--- src/rtl/ebox_pkg.sv ---
// ebox_pkg: shared EBOX definitions for the MBOX cycle controller.
// Provides the controller state type and the non-existent-memory timeout limit.
package ebox_pkg;
  typedef enum logic [2:0] {S_IDLE, S_REQ, S_RDWAIT, S_PAUSE, S_WREQ} mbox_state_e;
  localparam logic [7:0] NXM_LIMIT = 8'd255;
endpackage

--- src/rtl/mbox_nxm_timer.sv ---
// mbox_nxm_timer: counts MBOX waiting cycles and flags a non-existent-memory timeout.
// Ports: clk, RESET_n (async, active low), clr_i (restart at 0), en_i (a waiting
// cycle), expire_o (this waiting cycle is the NXM_LIMIT-th one).
module mbox_nxm_timer
  import ebox_pkg::*;
(
  input  logic clk,
  input  logic RESET_n,
  input  logic clr_i,
  input  logic en_i,
  output logic expire_o
);
  logic [7:0] cnt_q, cnt_d;
  always_comb cnt_d = clr_i ? 8'd0 : en_i ? cnt_q + 8'd1 : cnt_q;
  always_ff @(posedge clk or negedge RESET_n)
    if (!RESET_n) cnt_q <= 8'd0;
    else cnt_q <= cnt_d;
  // cnt_q holds the waiting cycles already spent, so the limit is hit during the last one
  assign expire_o = en_i & (cnt_q == NXM_LIMIT - 8'd1);
endmodule

--- src/rtl/mbox_cyc.sv ---
// mbox_cyc: EBOX-side MBOX cycle controller (read, write and read-pause-write).
// Inputs: CYC_REQ pulse with cycle type VMA_*, address VMA and store data AR;
// MBOX handshake MB_ACK/MB_PF/MB_RD_VALID/MB_RD_DATA; ERR_CLR for sticky errors.
// Outputs: MBOX request MB_REQ/MB_RD/MB_WR/MB_LOCK/MB_ADR/MB_WDATA, returned word
// EBOX_DATA with DATA_VALID strobe, MB_WAIT/BUSY status, sticky PF_HOLD/NXM_ERR/OVERRUN_ERR.
module mbox_cyc
  import ebox_pkg::*;
(
  input  logic         clk,
  input  logic         RESET_n,
  input  logic         CYC_REQ,
  input  logic         VMA_READ,
  input  logic         VMA_WRITE,
  input  logic         VMA_PAUSE,
  input  logic         VMA_FETCH,
  input  logic [13:35] VMA,
  input  logic [0:35]  AR,
  input  logic         MB_ACK,
  input  logic         MB_RD_VALID,
  input  logic [0:35]  MB_RD_DATA,
  input  logic         MB_PF,
  input  logic         ERR_CLR,
  output logic         MB_REQ,
  output logic         MB_RD,
  output logic         MB_WR,
  output logic         MB_LOCK,
  output logic [13:35] MB_ADR,
  output logic [0:35]  MB_WDATA,
  output logic [0:35]  EBOX_DATA,
  output logic         DATA_VALID,
  output logic         MB_WAIT,
  output logic         BUSY,
  output logic         PF_HOLD,
  output logic         NXM_ERR,
  output logic         OVERRUN_ERR
);
  mbox_state_e  state_q, state_d;
  logic [13:35] vma_q;
  logic [0:35]  ar_q, data_q;
  logic rd_q, wr_q, pause_q, dv_q, pf_q, nxm_q, ovr_q;
  logic accept, in_req, ack_ok, ack_pf, rd_done, waiting, expire, tmr_clr;
  // a write in PAUSE completes the read-pause-write; anything else outside IDLE is an overrun
  assign accept  = RESET_n & CYC_REQ & (state_q == S_IDLE | (state_q == S_PAUSE & VMA_WRITE));
  assign in_req  = state_q == S_REQ | state_q == S_WREQ;
  assign ack_ok  = in_req & MB_ACK & ~MB_PF;
  assign ack_pf  = in_req & MB_ACK & MB_PF;
  assign rd_done = state_q == S_RDWAIT & MB_RD_VALID;
  assign waiting = (in_req & ~MB_ACK) | (state_q == S_RDWAIT & ~MB_RD_VALID);
  always_comb begin
    state_d = state_q;
    if (accept) state_d = (state_q == S_PAUSE) ? S_WREQ : S_REQ;
    else if (expire | ack_pf) state_d = S_IDLE;
    else if (ack_ok) state_d = (state_q == S_REQ && rd_q) ? S_RDWAIT : S_IDLE;
    else if (rd_done) state_d = pause_q ? S_PAUSE : S_IDLE;
  end
  assign tmr_clr = (state_d != state_q) && (state_d inside {S_REQ, S_RDWAIT, S_WREQ});
  mbox_nxm_timer u_tmr (
    .clk      (clk),
    .RESET_n  (RESET_n),
    .clr_i    (tmr_clr),
    .en_i     (waiting),
    .expire_o (expire)
  );
  always_ff @(posedge clk or negedge RESET_n)
    if (!RESET_n) begin
      state_q <= S_IDLE;
      vma_q   <= '0;
      ar_q    <= '0;
      data_q  <= '0;
      rd_q    <= 1'b0;
      wr_q    <= 1'b0;
      pause_q <= 1'b0;
      dv_q    <= 1'b0;
      pf_q    <= 1'b0;
      nxm_q   <= 1'b0;
      ovr_q   <= 1'b0;
    end else begin
      state_q <= state_d;
      // the write half of an RPW keeps the address and type captured by the read
      if (accept && state_q == S_IDLE) begin
        vma_q   <= VMA;
        rd_q    <= VMA_READ | VMA_FETCH;
        wr_q    <= VMA_WRITE & ~VMA_PAUSE;
        pause_q <= VMA_PAUSE;
      end
      if (accept && VMA_WRITE) ar_q <= AR;
      if (rd_done) data_q <= MB_RD_DATA;
      dv_q  <= rd_done;
      pf_q  <= ack_pf | (pf_q & ~ERR_CLR);
      nxm_q <= expire | (nxm_q & ~ERR_CLR);
      ovr_q <= (CYC_REQ & ~accept) | (ovr_q & ~ERR_CLR);
    end
  assign MB_REQ      = in_req;
  assign MB_RD       = state_q == S_REQ & rd_q;
  assign MB_WR       = (state_q == S_REQ) ? wr_q : state_q == S_WREQ;
  assign MB_LOCK     = state_q == S_WREQ | (pause_q & rd_q & state_q inside {S_REQ, S_RDWAIT, S_PAUSE});
  assign MB_ADR      = vma_q;
  assign MB_WDATA    = ar_q;
  assign EBOX_DATA   = data_q;
  assign DATA_VALID  = dv_q;
  assign MB_WAIT     = (state_q inside {S_REQ, S_RDWAIT, S_WREQ}) | accept;
  assign BUSY        = state_q != S_IDLE;
  assign PF_HOLD     = pf_q;
  assign NXM_ERR     = nxm_q;
  assign OVERRUN_ERR = ovr_q;
endmodule

--- config.mk ---
export PLATFORM = asap7
export DESIGN_NAME = mbox_cyc
export DESIGN_NICKNAME = d
export VERILOG_FILES = /design/src/rtl/ebox_pkg.sv /design/src/rtl/mbox_nxm_timer.sv /design/src/rtl/mbox_cyc.sv
export SDC_FILE = /design/constraint.sdc
export NUM_CORES = 1
export LEC_CHECK = 0
export BUFFER_PORTS_ARGS = -buffer_cell BUFx2_ASAP7_75t_R
export CORE_UTILIZATION = 55
export CORNER = WC
export CTS_CLUSTER_SIZE = 12
export DETAILED_ROUTE_END_ITERATION = 8
export GPL_TIMING_DRIVEN = 0
export PLACE_DENSITY = 0.87
export REMOVE_ABC_BUFFERS = 1
export SETUP_SLACK_MARGIN = 40.0
export SLEW_MARGIN = 20
export SYNTH_ARGS = -nofsm -noshare
export SYNTH_HDL_FRONTEND = slang
export SYNTH_HIERARCHICAL = 1
export SYNTH_MINIMUM_KEEP_SIZE = 0
export SYNTH_SLANG_ARGS = --single-unit
--- constraint.sdc ---
# times in ps, capacitances in fF
create_clock -name clk -period 2350 [get_ports clk]
set_input_delay 470 -clock clk [delete_from_list [all_inputs] [get_ports clk]]
set_output_delay 470 -clock clk [all_outputs]
set_load 0.5 [all_outputs]
==> results of run 1 <==
-- power groups by stage --
stage / clock network, mW / logic [mW] / registers [mW]
floorplan: 0 / 0.00350 / 0.0299
global placement: 0 / 0.00819 / 0.0300
detailed placement: 0 / 0.00880 / 0.0299
CTS: 0.0545 / 0.00886 / 0.0293
global route: 0.0561 / 0.00937 / 0.0294
finish: 0.0540 / 0.00892 / 0.0293
-- worst register-to-register path: stages (launching register included) --
cell and delay, ps:
DFFASRHQNx1 164, NAND2x2 42, NOR2x1 32, AO32x1 65, INVx1 36, OR4x1 64
OR4x1 60, INVx1 32, OR2x2 42, AO32x1 38, INVx1 16, AOI221x1 34
NOR2x1 40, OR4x1 71, XOR2x2 56, AND2x4 27
-- cells in the final DEF, fill, tap and decap left out, types with 2 or more instances in the layout --
| cell type | n |
|---|---|
| OR3x1 | 11 |
| AND3x1 | 44 |
| AND4x1 | 2 |
| AND2x2 | 61 |
| INVx3 | 4 |
| TIEHIx1 | 113 |
| AO21x1 | 78 |
| OA21x2 | 6 |
| XOR2x2 | 4 |
| AO21x2 | 20 |
| OR4x2 | 2 |
| BUFx6f | 5 |
| OAI21x1 | 3 |
| INVx1 | 114 |
| AND3x2 | 2 |
| BUFx8 | 3 |
| AO32x1 | 4 |
| OR2x2 | 6 |
| NAND2x2 | 2 |
| BUFx2 | 210 |
| BUFx10 | 22 |
| INVx4 | 4 |
| OR4x1 | 3 |
| BUFx24 | 2 |
| DFFASRHQNx1 | 113 |
| NOR2x1 | 6 |
| BUFx4f | 2 |
| NAND2x1 | 8 |
| BUFx3 | 4 |
-- final timing paths --
kind / from / end / slack (ps) / cells after the start
worst max-delay path: VMA_WRITE / MB_WAIT / 1088 / 6
worst min-delay path: wr_q$_DFFE_PN0P_ / wr_q$_DFFE_PN0P_ / 88 / 1
worst max register to register: state_q[0]$_DFF_PN0_ / u_tmr/cnt_q[6]$_DFFE_PN0P_ / 1497 / 15
worst min register to register: wr_q$_DFFE_PN0P_ / wr_q$_DFFE_PN0P_ / 88 / 1
max in group asynchronous: RESET_n / MB_ADR[13]$_DFFE_PN0P_ / 1896 / 2
min in group asynchronous: RESET_n / EBOX_DATA[28]$_DFFE_PN0P_ / 346 / 1
-- registers in the layout, indices dropped and copies added, names as in the netlist --
name	flops
wr_q	1
state_q	3
MB_WDATA	36
OVERRUN_ERR	1
u_tmr/cnt_q	8
MB_ADR	23
NXM_ERR	1
pause_q	1
EBOX_DATA	36
DATA_VALID	1
rd_q	1
PF_HOLD	1
-- area by class of cell --
cell class / count / area share (%)
flip-flops and latches: 113 / 41.22
multi-input cells: 271 / 24.43
repair buffers: 222 / 16.77
inverters: 117 / 5.037
clock buffers: 27 / 4.995
tie cells: 113 / 4.757
well taps: 86 / 2.413
clock inverters: 5 / 0.3788
-- through the flow --
stage / util, % / worst slack [ps] / hold slack [ps] / instance area [um2] / total power, mW
floorplan: - / 1135 / 78.27 / 78.40 / 0.03343
global placement: 70.40 / 658.0 / 83.02 / 96.21 / 0.03818
detailed placement: 71.94 / 1098 / 86.44 / 98.33 / 0.03875
CTS: 76.03 / 1095 / 87.48 / 103.9 / 0.09269
global route: 76.03 / 1080 / 89.93 / 103.9 / 0.09486
finish: 76.03 / 1088 / 88.18 / 103.9 / 0.09226
-- layer usage --
metal	GRT usage, %	share of wire (%)
M7	0	0
M6	0	0
M5	5.958	7.5
M4	5.009	14
M3	20.55	46
M2	23.59	33
-- kinds of logic after synthesis --
group | after synthesis | share of synthesized area (%)
simple gates | 150 | 17.60
flops | 113 | 55.86
buf+inv | 147 | 10.93
compound gates | 117 | 14.66
other cells | 2 | 0.1141
xor+xnor | 4 | 0.8365
==> reports/metrics.csv, run 1 <==
stage,metric,value,unit
status,status,finished clean,
drt,m4_length,241,um
critical_path,crit_chain,BUFx2 > INVx3 > OR3x2 > AOI21x1 > OR3x1 > BUFx2,
cells_and_area,nets,961,
grt,grt_max_degree,49,
drt,wl,1725,um
power,ir_worst_vdd,0.0005127,V
sta,tightest_slew,211.3,ps
cells_and_area,drive_gt1_share,41.94,%
sta,skew,6.822,ps
logic_synthesis,ys.flop_type,DFFASRHQNx1,
die,rows,43,
cells_and_area,antenna_cells,0,
critical_path,crit_type,in2out,
critical_path,startpoint_type,input port,
die,core-area,136.7,um2
cts,cts_buffer_depth,2,
placed_design,dpl.hpwl,1307,um
logic_synthesis,syn_area,76.69,um2
die,dieWidth,13.81,um
grt,track_usage,11.04,%
run,cap_violations,0,
sta,max_freq,0.7922,GHz
logic_synthesis,yosys.area.top_type,DFFASRHQNx1,
logic_synthesis,syn_area_per_cell,0.1439,um2
cts,postCtsHoldBufs,0,
placed_design,portBuffers,210,
drt,vias,6068,
critical_path,cp_top_family,buffers and inverters,
critical_path,crit_required,1880,ps
critical_path,cp_common_cell,BUFx2,
die,dieArea,190.7,um2
power,p_int,69.03,uW
power,p_sw,21.96,uW
power,leakagePower,1260,nW
logic_synthesis,yosysMostFrequentCell,INVx1,
power,clockPowerShare,58.5,%
cells_and_area,fillCellCount,600,
critical_path,cp-end-kind,output pin,
grt,grt_pass1_wl,2729,um
power,powerDensity,887.8,nW/um2
cells_and_area,seq_area,42.84,um2
drt,firstDrtPassIters,3,
grt,grt_pass1_vias,5711,
sta,relSlewSlack,33.97,%
placed_design,dpl.cell_count,922,
critical_path,cp_max_fo,36,
drt,drt_iter0_drc,154,
cts,cts_resized,0,
logic_synthesis,ys_async_sr_fraction,100.0,%
drt,antenna_left,0,
logic_synthesis,yosysWarnings,33,
power,switching_share,23.80,%
critical_path,critPathArrivalTime,792,ps
power,pwr-share-seq,31.8,%
sta,min_period_over_period,53.72,%
sta,finalCriticalPeriod,1262,ps
logic_synthesis,netlist_instances,533,
drt,wl_m3,792,um
sta,rsz0062_at_grt,no,
cts,numCtsBuffers,17,
placed_design,gp_congestion,0.5844,
logic_synthesis,synth_top_area_share,55.86,%
grt,overflow,0,
die,num_io_pins,211,
cts,clock_latency,120,ps
power,comb_power_share,9.7,%
cts,cts_sinks,113,
cts,h-tree-depth,4,
drt,wire_per_inst,1.808,um
sta,fin_tns_setup,0,ps
cts,cts_tree,built,
cells_and_area,area_growth_syn_to_layout,35.49,%
drt,m2Wirelength,561,um
logic_synthesis,yosys-top-cells-area,"DFFASRHQNx1 56%, AO21x1 8.9%, AND2x2 7.0%",
cells_and_area,multi_input_area,25.38,um2
die,die_y,13.81,um
cts,cts_root_buf,BUFx4,
logic_synthesis,synth_commonest_cells,"114 x INVx1, 113 x DFFASRHQNx1, 78 x AO21x1",
min_path,hold_path.class,reg2reg,
cells_and_area,finalNonFillerCells,954,
critical_path,critPathMaxStageDelay,98,ps
drt,route.detailed.drc,0,
cts,cts_setup_buffers,0,
logic_synthesis,yosysSeqAreaShare,55.86,%
critical_path,cp.buffers_inverters,3,
sta,hold_violations,0,
cts,cts.clk_slew.worst_paths,20,ps
critical_path,cp_slowest_cell,BUFx2,
die,start_util,56.11,%
logic_synthesis,ys_types,36,
drt,vias_per_cell,6.361,
sta,maxSlewViolCount,0,
logic_synthesis,ys_ff_latch,113,
sta,finalSetupViolations,0,
No activity file was read; power rests on OpenSTA's default activity.
==> run 2: changes to the inputs <==
- ABC_AREA: default -> 1
- CORE_UTILIZATION: 55 -> 47
- PLACE_DENSITY: 0.87 -> 0.79
- clock period: 2350 -> 1115 ps (I/O delays scaled with it)
==> run 2 against run 1 <==
Compared with the run above:
- final area up 3.7%
- register-to-register slack got worse by 1200 ps
- combinational power increased to 22 times the previous value
- clock power rose by 100%
- final cell count grew 3.5%
- sequential share of layout area decreased by 1.5 points
- die area rose by 17%
- sequential cell count is the same
- power grew to 5.4 times the previous value
- non-clock buffer count is 8 higher
- largest cell class unchanged
==> reports/metrics.csv, run 2 <==
stage,metric,value,unit
status,status,finished clean,
min_path,min_from,u_tmr/cnt_q[5]$_DFFE_PN0P_,
cts,cts_root_buf,BUFx4,
cts,postCtsHoldBufs,0,
die,num_io_pins,211,
drt,vias_per_cell,5.721,
cells_and_area,layout_commonest_cell,BUFx2,
run,cap_violations,0,
critical_path,crit_type,reg2reg,
power,powerDensity,4602,nW/um2
logic_synthesis,ys_ff_latch,113,
cells_and_area,fin_area,107.8,um2
cts,h-tree-depth,4,
min_path,hold_path_depth,1,
sta,tightest_slew,155.7,ps
logic_synthesis,yosysMostFrequentCell,INVx1,
drt,route.detailed.drc,0,
cts,cts_tree,built,
placed_design,portBuffers,210,
grt,grt_max_degree,48,
logic_synthesis,ys.flop_type,DFFASRHQNx1,
sta,skew,7.899,ps
drt,drt_iter0_drc,179,
cts,clock_latency,121,ps
min_path,hold_path.class,reg2reg,
drt,wl,1601,um
cts,cts_resized,0,
placed_design,dpl.hpwl,1270,um
critical_path,crit_required,1200,ps
cts,cts_setup_buffers,0,
sta,rsz0062_at_grt,no,
drt,firstDrtPassIters,2,
logic_synthesis,netlist_instances,543,
min_path,holdPathEnd,u_tmr/cnt_q[5]$_DFFE_PN0P_,
drt,vias,5647,
logic_synthesis,synth_commonest_cells,"124 x INVx1, 113 x DFFASRHQNx1, 105 x NOR2x1",
sta,finalSetupViolations,0,
drt,m2Wirelength,618,um
power,power,496.0,uW
cells_and_area,drive_gt1_share,36.28,%
sta,max_freq,1.205,GHz
logic_synthesis,syn_area_per_cell,0.1452,um2
cts,numCtsBuffers,17,
critical_path,cp_max_fo,8,
cells_and_area,area_growth_syn_to_layout,36.70,%
logic_synthesis,yosys.area.top_type,DFFASRHQNx1,
sta,maxSlewViolCount,0,
cells_and_area,antenna_cells,0,
die,core-area,163.8,um2
logic_synthesis,ys_types,33,
placed_design,placed_area,102.5,um2
sta,finalCriticalPeriod,830.0,ps
sta,min_period_over_period,74.44,%
placed_design,dpl.cell_count,955,
grt,track_usage,8.909,%
logic_synthesis,yosysSeqAreaShare,54.33,%
die,dieArea,223.6,um2
power,ir_worst_vdd,0.001252,V
cells_and_area,nets,986,
drt,antenna_left,0,
die,start_util,48.14,%
placed_design,gp_congestion,0.5614,
cells_and_area,final_cell_mix,"212 x BUFx2, 124 x INVx1, 113 x DFFASRHQNx1, 113 x TIEHIx1, 105 x NOR2x1",
grt,grt_pass1_vias,5350,
critical_path,critPathArrivalTime,915,ps
die,rows,47,
critical_path,r2r_end,u_tmr/cnt_q[4]$_DFFE_PN0P_,
cts,cts_buffer_depth,2,
logic_synthesis,synth_top_area_share,54.33,%
grt,grt_pass1_wl,2568,um
sta,worst_slack,285.0,ps
drt,wl_m3,669,um
placed_design,place_ws,287.5,ps
sta,relSlewSlack,51.34,%
critical_path,cp-end-kind,register,
cells_and_area,finalNonFillerCells,987,
die,die_y,14.95,um
critical_path,startpoint_type,register,
cts,cts_sinks,113,
logic_synthesis,ys_async_sr_fraction,100.0,%
logic_synthesis,yosysWarnings,33,
drt,wire_per_inst,1.622,um
logic_synthesis,yosys-top-cells-area,"DFFASRHQNx1 54%, NOR2x1 12%, AO21x1 7.3%",
power,leakagePower,1064,nW
sta,hold_violations,0,
logic_synthesis,syn_area,78.85,um2
grt,overflow,0,
critical_path,reg2regPathDepth,17,
critical_path,r2r-start,state_q[1]$_DFF_PN0_,
critical_path,rrSetupSlack,285,ps
cts,cts.clk_slew.worst_paths,20,ps
die,dieWidth,14.95,um
drt,m4_length,202,um
-- run 2: cell types whose count changed in the layout (fill, tap and decap cells not counted), sizes merged, moves of 6 or more --
cell   before  now
BUF       249  256
AND2       62    4
INV       122  134
AOI21       1    7
OAI21       3   10
OR3        12    2
NOR2        6  111
AND3       46    6
-- run 2: cells by family after synthesis --
family / after synthesis / share of synthesized area (%)
DFF: 113 / 54.33
AOI/OAI and AO/OA: 129 / 16.36
and+or+nand+nor: 148 / 18.38
other: 2 / 0.1109
buffers and inverters: 151 / 10.82
-- run 2: metrics by stage --
stage	utilization, %	hold WS (ps)	setup TNS [ps]
floorplan	-	84.52	0
global placement	60.41	86.85	-193.3
detailed placement	62.61	88.16	0
CTS	65.82	88.07	0
global route	65.82	89.44	0
finish	65.82	87.33	0
-- run 2: how the worst max path moves through the flow --
stage / from / endpoint / cells after the start
6_report: state_q[1]$_DFF_PN0_ / u_tmr/cnt_q[4]$_DFFE_PN0P_ / 17
5_1_grt: state_q[1]$_DFF_PN0_ / u_tmr/cnt_q[4]$_DFFE_PN0P_ / 17
3_3_place_gp: MB_RD_VALID / u_tmr/cnt_q[4]$_DFFE_PN0P_ / 13
3_5_place_dp: MB_ACK / u_tmr/cnt_q[4]$_DFFE_PN0P_ / 15
2_1_floorplan: MB_RD_VALID / u_tmr/cnt_q[4]$_DFFE_PN0P_ / 12
4_1_cts: state_q[1]$_DFF_PN0_ / u_tmr/cnt_q[4]$_DFFE_PN0P_ / 17
-- run 2: critical path: stages (launching register included) --
cell,delay [ps]
DFFASRHQNx1,147
NAND2x1,39
NOR2x1,37
NOR2x1,36
INVx1,31
AO22x1,59
AND4x1,80
INVx1,39
OAI21x1,24
OAI21x1,31
NAND3x1,35
NAND2x1,19
NOR2x1,43
INVx4,32
NAND2x2,39
NAND3x2,31
NAND2x1,22
AND3x2,44
-- run 2: metal layers --
| metal | vias to the layer above | part of all wire, % | track usage [%] |
|---|---|---|---|
| M6 | 0 | 0 | 0 |
| M3 | 395 | 42 | 15.06 |
| M4 | 128 | 13 | 5.294 |
| M7 | - | 0 | 0 |
| M5 | 0 | 6.9 | 4.381 |
| M1 | 2203 | - | - |
| M2 | 2921 | 39 | 19.95 |
-- run 2: layout make-up --
type | count | area, um2
clock buffer | 26 | 4.753
clock inverter | 6 | 0.4957
fill | 881 | 55.99
inverter | 128 | 5.715
multi-input combinational | 277 | 27.40
sequential | 113 | 42.84
tap | 94 | 2.741
tie | 113 | 4.943
timing repair buffer | 230 | 18.91
-- run 2: power breakdown --
part           switching (mW)  internal, mW
Combinational          0.0842         0.113
Clock                  0.0388        0.0696
Sequential             0.0332         0.156
==> run 3: changes to the inputs <==
- clock period: 1115 -> 730 ps (I/O delays scaled with it)
==> run 3 against run 2 <==
Compared with the run above:
- setup slack worse by 230 ps
- sequential cell count stayed put
- worst hold slack lost 65 ps
- maximum frequency grew 23%
- count of clock-buffer cells in the layout stayed put
- sequential power grew 52%
- first-iteration DRC count increased by 5.6%
- critical path depth stayed put
- final area grew 1.7%
- register-to-register slack got worse by 230 ps
==> reports/metrics.csv, run 3 (synthesis gave the netlist of run 2 again) <==
stage,metric,value,unit
grt,grt_pass1_wl,2599,um
sta,hold_violations,0,
cts,clock_latency,121,ps
drt,m2Wirelength,618,um
min_path,hold_path.class,in2async,
critical_path,cp_slowest_cell,DFFASRHQNx1,
cts,h-tree-depth,4,
drt,firstDrtPassIters,3,
drt,drt_iter0_drc,189,
cells_and_area,layout_commonest_cell,BUFx2,
critical_path,r2r-start,state_q[0]$_DFF_PN0_,
drt,m4_length,206,um
die,rows,47,
critical_path,r2r_end,u_tmr/cnt_q[4]$_DFFE_PN0P_,
grt,grt_pass1_vias,5432,
drt,route.detailed.drc,0,
sta,max_freq,1.481,GHz
power,leakagePower,1103,nW
placed_design,gp_congestion,0.5614,
critical_path,critPathMaxStageDelay,113,ps
sta,rsz0062_at_grt,no,
sta,finalSetupViolations,0,
placed_design,portBuffers,210,
power,power,771.0,uW
critical_path,critPathArrivalTime,761,ps
critical_path,crit_required,815,ps
drt,wire_per_inst,1.619,um
cells_and_area,fillCellCount,849,
drt,vias,5710,
cts,cts_tree,built,
cts,cts.clk_slew.worst_paths,20,ps
die,core-area,163.8,um2
cells_and_area,area_growth_syn_to_layout,39.09,%
power,powerDensity,7030,nW/um2
status,status,finished clean,
critical_path,cp-end-kind,register,
cells_and_area,final_cell_mix,"230 x BUFx2, 121 x INVx1, 113 x DFFASRHQNx1, 113 x TIEHIx1, 102 x NOR2x1",
die,dieArea,223.6,um2
sta,relSlewSlack,70.33,%
cts,postCtsHoldBufs,0,
die,dieWidth,14.95,um
die,die_y,14.95,um
cells_and_area,antenna_cells,0,
die,num_io_pins,211,
drt,top_layer_used,M5,
cts,cts_buffer_depth,2,
drt,wl_m3,698,um
cts,cts_sinks,113,
sta,skew,8.044,ps
critical_path,cp-startpoint,state_q[0]$_DFF_PN0_,
drt,vias_per_cell,5.665,
run,cap_violations,0,
critical_path,cp_max_fo,6,
drt,antenna_left,0,
placed_design,dpl.hpwl,1270,um
critical_path,reg2regPathDepth,17,
drt,wl,1632,um
cts,numCtsBuffers,17,
grt,overflow,0,
sta,min_period_over_period,92.50,%
critical_path,crit_chain,BUFx3 > NOR2x2 > NOR2x2 > INVx2 > AO22x2 > AND4x2 > BUFx2 > AOI21x1 > NAND2x1 > NOR2x1 > AOI21x1 > NOR2x2 > INVx4 > NAND2x2 > AND3x4 > NAND2x2 > AND3x2,
placed_design,dpl.cell_count,955,
die,start_util,48.14,%
critical_path,crit_type,reg2reg,
cts,cts_root_buf,BUFx4,
grt,track_usage,9.015,%
grt,grt_max_degree,48,
sta,finalCriticalPeriod,675.3,ps
sta,tightest_slew,94.93,ps
power,ir_worst_vdd,0.001925,V
cells_and_area,drive_gt1_share,38.73,%
critical_path,startpoint_type,register,
sta,maxSlewViolCount,0,
cells_and_area,nets,1007,
critical_path,rrSetupSlack,55,ps
cells_and_area,finalNonFillerCells,1008,
critical_path,cp_common_cell,NOR2x2,
run 3: cell types whose count changed in the layout (fill, tap and decap cells not counted), sizes merged:
| cell | before | now |
|---|---|---|
| BUF | 256 | 277 |
run 3: area by class of cell:
type	instances	area, um2	area share [%]
flip-flops and latches	113	42.84	39.06
multi-input cells	277	27.66	25.22
repair buffers	251	20.48	18.68
inverters	128	5.759	5.251
tie cells	113	4.943	4.507
clock buffers	26	4.753	4.334
well taps	94	2.741	2.499
clock inverters	6	0.4957	0.4520
run 3: critical path: cells and delay by family, from the launching register on:
kind                   cells  cell delay [ps]
AND/OR/NAND/NOR           10              317
buffers and inverters      4              127
flip-flops                 1              113
AO/OA/AOI/OAI              3               79
run 3: worst max path at each step:
| stage | endpoint | slack, ps | depth (start not counted) |
|---|---|---|---|
| after CTS | u_tmr/cnt_q[4]$_DFFE_PN0P_ | 43 | 16 |
| after detailed placement | u_tmr/cnt_q[4]$_DFFE_PN0P_ | -91 | 17 |
| after global routing | u_tmr/cnt_q[4]$_DFFE_PN0P_ | 38 | 17 |
| final | u_tmr/cnt_q[4]$_DFFE_PN0P_ | 55 | 17 |
| after global placement | u_tmr/cnt_q[4]$_DFFE_PN0P_ | -359 | 12 |
| after floorplan | u_tmr/cnt_q[4]$_DFFE_PN0P_ | -252 | 12 |
run 3: layer usage:
metal  vias to the layer above  GRT usage (%)
M5                           0          4.381
M7                           -              0
M4                         128          5.329
M1                        2245              -
M2                        2945          19.93
M6                           0              0
M3                         392          15.50
run 3: where the power goes:
group          leakage, nW  switching [mW]  total [mW]  internal [mW]
logic                  731           0.136       0.319          0.182
clock network          104          0.0594       0.166          0.106
registers              269          0.0484       0.287          0.238
run 3: through the flow:
stage          util, %  hold slack, ps  TNS [ps]  setup WS [ps]  area (um2)
3_3_place_gp     60.41           86.85    -21759         -359.1       98.94
2_1_floorplan        -           84.52     -1783         -252.4       80.89
3_5_place_dp     62.61           88.16    -462.9         -91.24       102.5
4_1_cts          66.66           19.59         0          43.04       109.2
5_1_grt          66.96           14.04         0          38.22       109.7
6_report         66.96           22.05         0          54.74       109.7
run 3: repair_timing:
| action | in CTS | in global routing |
|---|---|---|
| pin swaps | 5 | 6 |
| setup buffers | 15 | 6 |
| gates resized for setup | 9 | 1 |
| setup endpoints to repair | 9 | 6 |
